==> config.mk <==
export PLATFORM = asap7
export DESIGN_NAME = nnspc_cfg_loader
export DESIGN_NICKNAME = d
export VERILOG_FILES = /design/src/rtl/nnspc_cfg_loader.sv
export SDC_FILE = /design/constraint.sdc
export NUM_CORES = 1
export LEC_CHECK = 0
export BUFFER_PORTS_ARGS = -buffer_cell BUFx2_ASAP7_75t_R
export CORE_UTILIZATION = 55
export CORNER = TC
export DETAILED_ROUTE_END_ITERATION = 8
export PLACE_DENSITY = 0.74
export SYNTH_ARGS = -nofsm -noshare
export SYNTH_HDL_FRONTEND = slang
export SYNTH_SLANG_ARGS = --single-unit
==> constraint.sdc <==
# times in ps, capacitances in fF
create_clock -name Clk -period 450 [get_ports Clk]
set_clock_uncertainty 10 [all_clocks]
set_input_delay 22.5 -clock Clk [delete_from_list [all_inputs] [get_ports Clk]]
set_output_delay 22.5 -clock Clk [all_outputs]
set_load 5 [all_outputs]
==> src/rtl/nnspc_cfg_loader.sv <==
// Serial configuration loader: shifts MSB-first frames and commits each atomically to one of N_CH channels.
// Define NNSPC_PARITY_EN to append and check a trailing even-parity bit on every frame.
module nnspc_cfg_loader #(
  parameter int unsigned N_CH   = 4,
  parameter int unsigned NSEL_W = 5,
  parameter int unsigned DAC_W  = 4
) (
  input  logic                   Clk,
  input  logic                   Reset,
  input  logic                   Cfg_in,
  input  logic                   Cfg_en,
  input  logic                   Cfg_start,
  output logic [N_CH*NSEL_W-1:0] NSEL,
  output logic [N_CH*DAC_W-1:0]  DAC,
  output logic [N_CH-1:0]        RE,
  output logic                   Cfg_busy,
  output logic                   Cfg_done,
  output logic                   Cfg_err
);

  localparam int unsigned ADDR_W   = (N_CH > 1) ? $clog2(N_CH) : 1;
`ifdef NNSPC_PARITY_EN
  localparam int unsigned PAR_W    = 1;
`else
  localparam int unsigned PAR_W    = 0;
`endif
  localparam int unsigned FRAME_W  = ADDR_W + NSEL_W + DAC_W + 1 + PAR_W;
  localparam int unsigned CNT_W    = $clog2(FRAME_W);
  localparam int unsigned RE_POS   = PAR_W;
  localparam int unsigned DAC_LSB  = PAR_W + 1;
  localparam int unsigned NSEL_LSB = DAC_LSB + DAC_W;
  localparam int unsigned ADDR_LSB = NSEL_LSB + NSEL_W;

  // The newest bit is never stored: the full frame is {shift_q, Cfg_in} on the last edge.
  logic [FRAME_W-2:0]      shift_q, shift_d;
  logic [CNT_W-1:0]        cnt_q, cnt_d;
  logic [FRAME_W-1:0]      cap_q, cap_d;
  logic                    cap_vld_q, cap_vld_d;
  logic [N_CH*NSEL_W-1:0]  nsel_q, nsel_d;
  logic [N_CH*DAC_W-1:0]   dac_q, dac_d;
  logic [N_CH-1:0]         re_q, re_d;
  logic                    busy_q, busy_d;
  logic                    done_q, done_d;
  logic                    err_q, err_d;

  logic [FRAME_W-1:0]      frame_c;
  logic [CNT_W-1:0]        idx_c;
  logic [ADDR_W-1:0]       addr_c;
  logic                    par_ok_c;
  logic                    commit_ok_c;

  // Shift stage: accept one bit per enabled cycle, hand complete frames to the capture register.
  always_comb begin
    shift_d   = shift_q;
    cnt_d     = cnt_q;
    cap_d     = cap_q;
    cap_vld_d = 1'b0;
    frame_c   = {shift_q, Cfg_in};
    idx_c     = Cfg_start ? '0 : cnt_q;
    if (Cfg_start) begin
      cnt_d = '0;
    end
    if (Cfg_en) begin
      shift_d = frame_c[FRAME_W-2:0];
      if (idx_c == CNT_W'(FRAME_W - 1)) begin
        cap_d     = frame_c;
        cap_vld_d = 1'b1;
        cnt_d     = '0;
      end else begin
        cnt_d = idx_c + CNT_W'(1);
      end
    end
    busy_d = (cnt_d != '0);
  end

  // Commit stage: validate the captured frame and update only the addressed channel.
  always_comb begin
    nsel_d = nsel_q;
    dac_d  = dac_q;
    re_d   = re_q;
    done_d = 1'b0;
    err_d  = 1'b0;
    addr_c = cap_q[ADDR_LSB +: ADDR_W];
`ifdef NNSPC_PARITY_EN
    par_ok_c = ~^cap_q;
`else
    par_ok_c = 1'b1;
`endif
    commit_ok_c = ({1'b0, addr_c} < (ADDR_W + 1)'(N_CH)) && par_ok_c;
    if (cap_vld_q) begin
      done_d = commit_ok_c;
      err_d  = !commit_ok_c;
      if (commit_ok_c) begin
        for (int unsigned c = 0; c < N_CH; c++) begin
          if (addr_c == ADDR_W'(c)) begin
            nsel_d[c*NSEL_W +: NSEL_W] = cap_q[NSEL_LSB +: NSEL_W];
            dac_d[c*DAC_W +: DAC_W]    = cap_q[DAC_LSB +: DAC_W];
            re_d[c]                    = cap_q[RE_POS];
          end
        end
      end
    end
  end

  always_ff @(posedge Clk) begin
    if (Reset) begin
      shift_q   <= '0;
      cnt_q     <= '0;
      cap_q     <= '0;
      cap_vld_q <= 1'b0;
      nsel_q    <= '0;
      dac_q     <= '0;
      re_q      <= '0;
      busy_q    <= 1'b0;
      done_q    <= 1'b0;
      err_q     <= 1'b0;
    end else begin
      shift_q   <= shift_d;
      cnt_q     <= cnt_d;
      cap_q     <= cap_d;
      cap_vld_q <= cap_vld_d;
      nsel_q    <= nsel_d;
      dac_q     <= dac_d;
      re_q      <= re_d;
      busy_q    <= busy_d;
      done_q    <= done_d;
      err_q     <= err_d;
    end
  end

  assign NSEL     = nsel_q;
  assign DAC      = dac_q;
  assign RE       = re_q;
  assign Cfg_busy = busy_q;
  assign Cfg_done = done_q;
  assign Cfg_err  = err_q;

endmodule
* Yosys cells after proc, flatten, opt, wreduce, memory -nomap -nowiden
Cells that the tools add are included.
** Operators by class
- Equality and inequality tests :: 4
- Bitwise operators :: 1
- Reduce and logical (&&, ||, !) cells :: 8
- Add/sub/neg operators :: 1
- Magnitude comparators :: 0
- Shift-type cells :: 0
- Mux-type cells :: 5
- Multipliers :: 0
- Divide/modulo/power cells :: 0
** Operators by type and width (number)
- $mux 4 :: 3
- $reduce_and 2->1 :: 5
- $add 4x1->4 const B :: 1
- $eq 2x2->1 const B :: 2
- $eq 4x4->1 const B :: 1
- $reduce_bool 4->1 :: 1
- $eq 2x1->1 const B :: 1
- $logic_not 2->1 :: 1
- $mux 1 :: 2
- $reduce_or 2->1 :: 1
- $not 1->1 :: 1
** Word-level totals
- RAM bits :: 0
- Output and inout port bits :: 43
- Bits in registers :: 70
- Memories kept :: 0
- Memory bits (read-only) :: 0
- Bits in latches :: 0

* Logic depth before layout (Yosys ltp)
- Depth after elaboration :: 5
- Depth in mapped cells :: 5
- Depth with buffers taken out :: 3

* Worst setup path before layout
Ideal clock, no wire load.
- Path kind :: reg2reg
- Start point :: register cnt_q[0]
- End point :: register cap_q[4]
- Path buffers :: 2
- Arrival :: 206.8 ps
- Stages on the path, launching flop included :: 6
- Path slack :: 212.3 ps
- Data required time :: 419.0 ps
- Clock period less this slack :: 237.7 ps
- Library setup time :: 21.0 ps
- Path through :: DFFHQNx1 -> BUFx6f -> OR2x6 -> OR5x1 -> BUFx6f -> AOI221x1
** On the way
- Cells in the longest elaborated chain, start to end :: 3
** Ends and longest elaborated chain
- start, declared :: RTL line 36 : logic [CNT_W-1:0] cnt_q, cnt_d;
- start signal, assigned :: RTL line 119 : cnt_q <= cnt_d;
- $mux 4 :: RTL line 59 : idx_c = Cfg_start ? '0 : cnt_q;
- $eq 4x4->1 :: RTL line 65 : if (idx_c == CNT_W'(FRAME_W - 1)) begin
- $reduce_and 2->1 (no line)
- end signal, assigned :: RTL line 120 : cap_q <= cap_d;
- end, declared :: RTL line 37 : logic [FRAME_W-1:0] cap_q, cap_d;
Every way passes these cells.
A chain may end at the register's enable or synchronous reset.

* Final worst setup path
- Start point :: register cap_q[10]
- End point :: register dac_q[5], in the netlist DAC[5]
** On the way
- Cells in the longest elaborated chain, start to end :: 2
** Ends and longest elaborated chain
- $eq 2x1->1 :: RTL line 95 : if (addr_c == ADDR_W'(c)) begin
- $reduce_and 2->1 (no line)
- end signal, assigned :: RTL line 112 : dac_q <= '0;
- end signal, assigned :: RTL line 123 : dac_q <= dac_d;
- end, declared :: RTL line 40 : logic [N_CH*DAC_W-1:0] dac_q, dac_d;
Every way passes these cells.

==> metrics.yaml <==
finalCritPeriodShare: 0.6318
fin_tns_setup_ps: 0
vdd_drop_max_uv: 1966
cts_tree: "done"
die_area_sq_um: 118.1
synth_area_sq_um: 43.24
grtUsageTotal: 0.07486
drt_iter0_markers: 129
tightest_slew_ps: 223.7
cap_violations: 0
drtAntennaViolNets: 0
io_buffers: 46
cts_resized: 0
ys.flop_type: "DFFHQNx1"
synth_fp_nets: 323
ys_seq_elements: 70
min_delay_path_depth: 2
viasPerCell: 6.775
wl_m2_um: 294
yosysSeqAreaShare: 0.4720
m4_length_um: 41
multi_input_area_sq_um: 17.73
yosysUniqueCellTypes: 26
fp.coreArea_sq_um: 76.05
crit_required_ps: 489
pin_count: 48
clk_pin_slew_worst_paths_ps: 33
root_buffer: "BUFx2"
grt_pass1_vias: 2617
crit_type: "register to register"
grt-ovfl-total: 0
worstPathArrival_ps: 323
leakage_nw: 44.54
vias: 2859
clkLatencyLatePin_ps: 63
insertedDiodeCount: 0
rr_worst_depth: 3
p_per_area_nw_per_um2: 6093
dr.pass1.iters: 4
ff_latch_area_sq_um: 20.41
die_x_um: 10.87
cts_buffer_depth: 2
wl_m3_um: 340
path_max_fanout: 11
nets: 360
dp.cells: 402
rows: 32
syn_to_final_growth_pct: 10.96
grt_setup_unrepaired: "false"
postCtsSetupBuffers: 0
grt_pass1_wl_um: 1173
worstHoldPathType: "primary input to register"
finalHoldViolCount: 0
fillers: 431
maxSlewHeadroom: 0.3009
dp_hpwl_um: 511.5
cts_buffers: 9
die_h_um: 10.87
drc: 0
routedWlPerCell_um: 1.673
drive_above_1_share: 0.3324
grt_max_degree: 42
cts_sinks: 70
stdcell_count: 422
htree_num_levels: 3
start_util: 0.5686
finalSetupViolCount: 0
status: "finished, final reports clean"
routed_wl_um: 706
yosys_warnings: 1
finalMaxSlewViolations: 0
synth.avg_cell_area_sq_um: 0.1360
syn_inst: 318
critPathCaptureType: "register"
max_freq_mhz: 3517
worst_setup_path_start_kind: "register"
gp_congestion: 0.5298
min_period_ps: 284.3
highest_layer: "M5"
async_reset_ff_frac: 0
==> metal layers <==
| metal | track usage | vias to the layer above |
|---|---|---|
| M7 | 0 | - |
| M6 | 0 | 0 |
| M5 | 0.03750 | 0 |
| M4 | 0.02173 | 43 |
| M3 | 0.1373 | 117 |
| M2 | 0.1717 | 1549 |
| M1 | - | 1150 |
==> placed cells by master, fill, tap and decap left out, drive strengths merged <==
| cell type | count |
|---|---|
| AND2 | 1 |
| AND3 | 12 |
| AND4 | 12 |
| AND5 | 1 |
| AO21 | 20 |
| AOI21 | 1 |
| AOI211 | 11 |
| AOI221 | 12 |
| BUF | 67 |
| DFFHQN | 70 |
| INV | 66 |
| NAND2 | 23 |
| NAND3 | 1 |
| NOR2 | 6 |
| OA21 | 4 |
| OA211 | 42 |
| OA31 | 1 |
| OAI21 | 2 |
| OR2 | 2 |
| OR3 | 2 |
| OR5 | 1 |
| TIELO | 1 |
==> through the flow <==
step / util / instance area (sq um) / hold slack [ps] / setup WS [ps] / power (mW)
3_5_place_dp: 0.6106 / 46.44 / 48.28 / 123.4 / 0.2071
5_1_grt: 0.6309 / 47.98 / 0.8593 / 157.5 / 0.2991
2_1_floorplan: - / 43.24 / 31.64 / 212.3 / 0.2069
4_1_cts: 0.6309 / 47.98 / 1.750 / 170.5 / 0.2930
6_report: 0.6309 / 47.98 / 2.233 / 165.7 / 0.2924
3_3_place_gp: 0.6106 / 46.44 / 48.62 / 125.2 / 0.2069
==> Yosys cell counts, types with 2 or more instances <==
cell type,instances,area share
AOI221x1,12,0.057
BUFx6f,2,0.0067
AOI211x1,11,0.045
AND4x1,12,0.028
NOR2x1,6,0.012
BUFx2,25,0.042
OA211x2,42,0.11
AND3x1,12,0.024
INVx1,64,0.065
OR3x1,2,0.0040
OAI21x1,2,0.0054
NAND2x1,23,0.047
AO21x1,20,0.040
DFFHQNx1,70,0.47
OA21x2,4,0.0094
==> worst max-delay path, stage by stage (launching register included) <==
cell and delay [ps]:
DFFHQNx1 93, NOR2x1 64, NAND2x1 62, OA211x2 41
==> power by group <==
group	switching, mW	total [mW]	internal [mW]
registers	0.00213	0.187	0.185
clock network	0.0592	0.0925	0.0333
logic	0.00771	0.0127	0.00499
==> state kept, by name, indices dropped and copies added (netlist names) <==
name,flops
Cfg_busy,1
Cfg_done,1
DAC,16
NSEL,20
RE,4
cap_q,12
cap_vld_q,1
cnt_q,4
shift_q,11
==> kinds of logic (layout without fill, tap and decap cells) <==
family	after synthesis	count (layout)	synth area share
and+or+nand+nor	61	61	0.1325
AOI/OAI and AO/OA	93	93	0.2775
other	1	1	0.001011
buffers and inverters	93	133	0.1170
DFF	70	70	0.4720
==> final timing paths <==
check,start,end,slack [ps]
setup reg to reg,cap_q[10],DAC[5],166
hold / removal,Reset,Cfg_busy,2
setup / recovery,cap_q[10],DAC[5],166
hold reg to reg,DAC[2],DAC[2],47
==> cell type report <==
cell class                      instances  area share
Sequential cell                        70      0.4254
Multi-Input combinational cell        154      0.3695
Timing Repair Buffer                   54     0.08265
Inverter                               65     0.05956
Tap cell                               64     0.03889
Clock buffer                           13     0.02157
Clock inverter                          1    0.001519
Tie cell                                1   0.0009116
==> repair_timing <==
item | CTS | global route
hold endpoints to repair | 4 | 0
hold buffers | 6 | 0
endpoints found under the setup margin | 0 | 0
No activity file was read; power rests on OpenSTA's default activity.
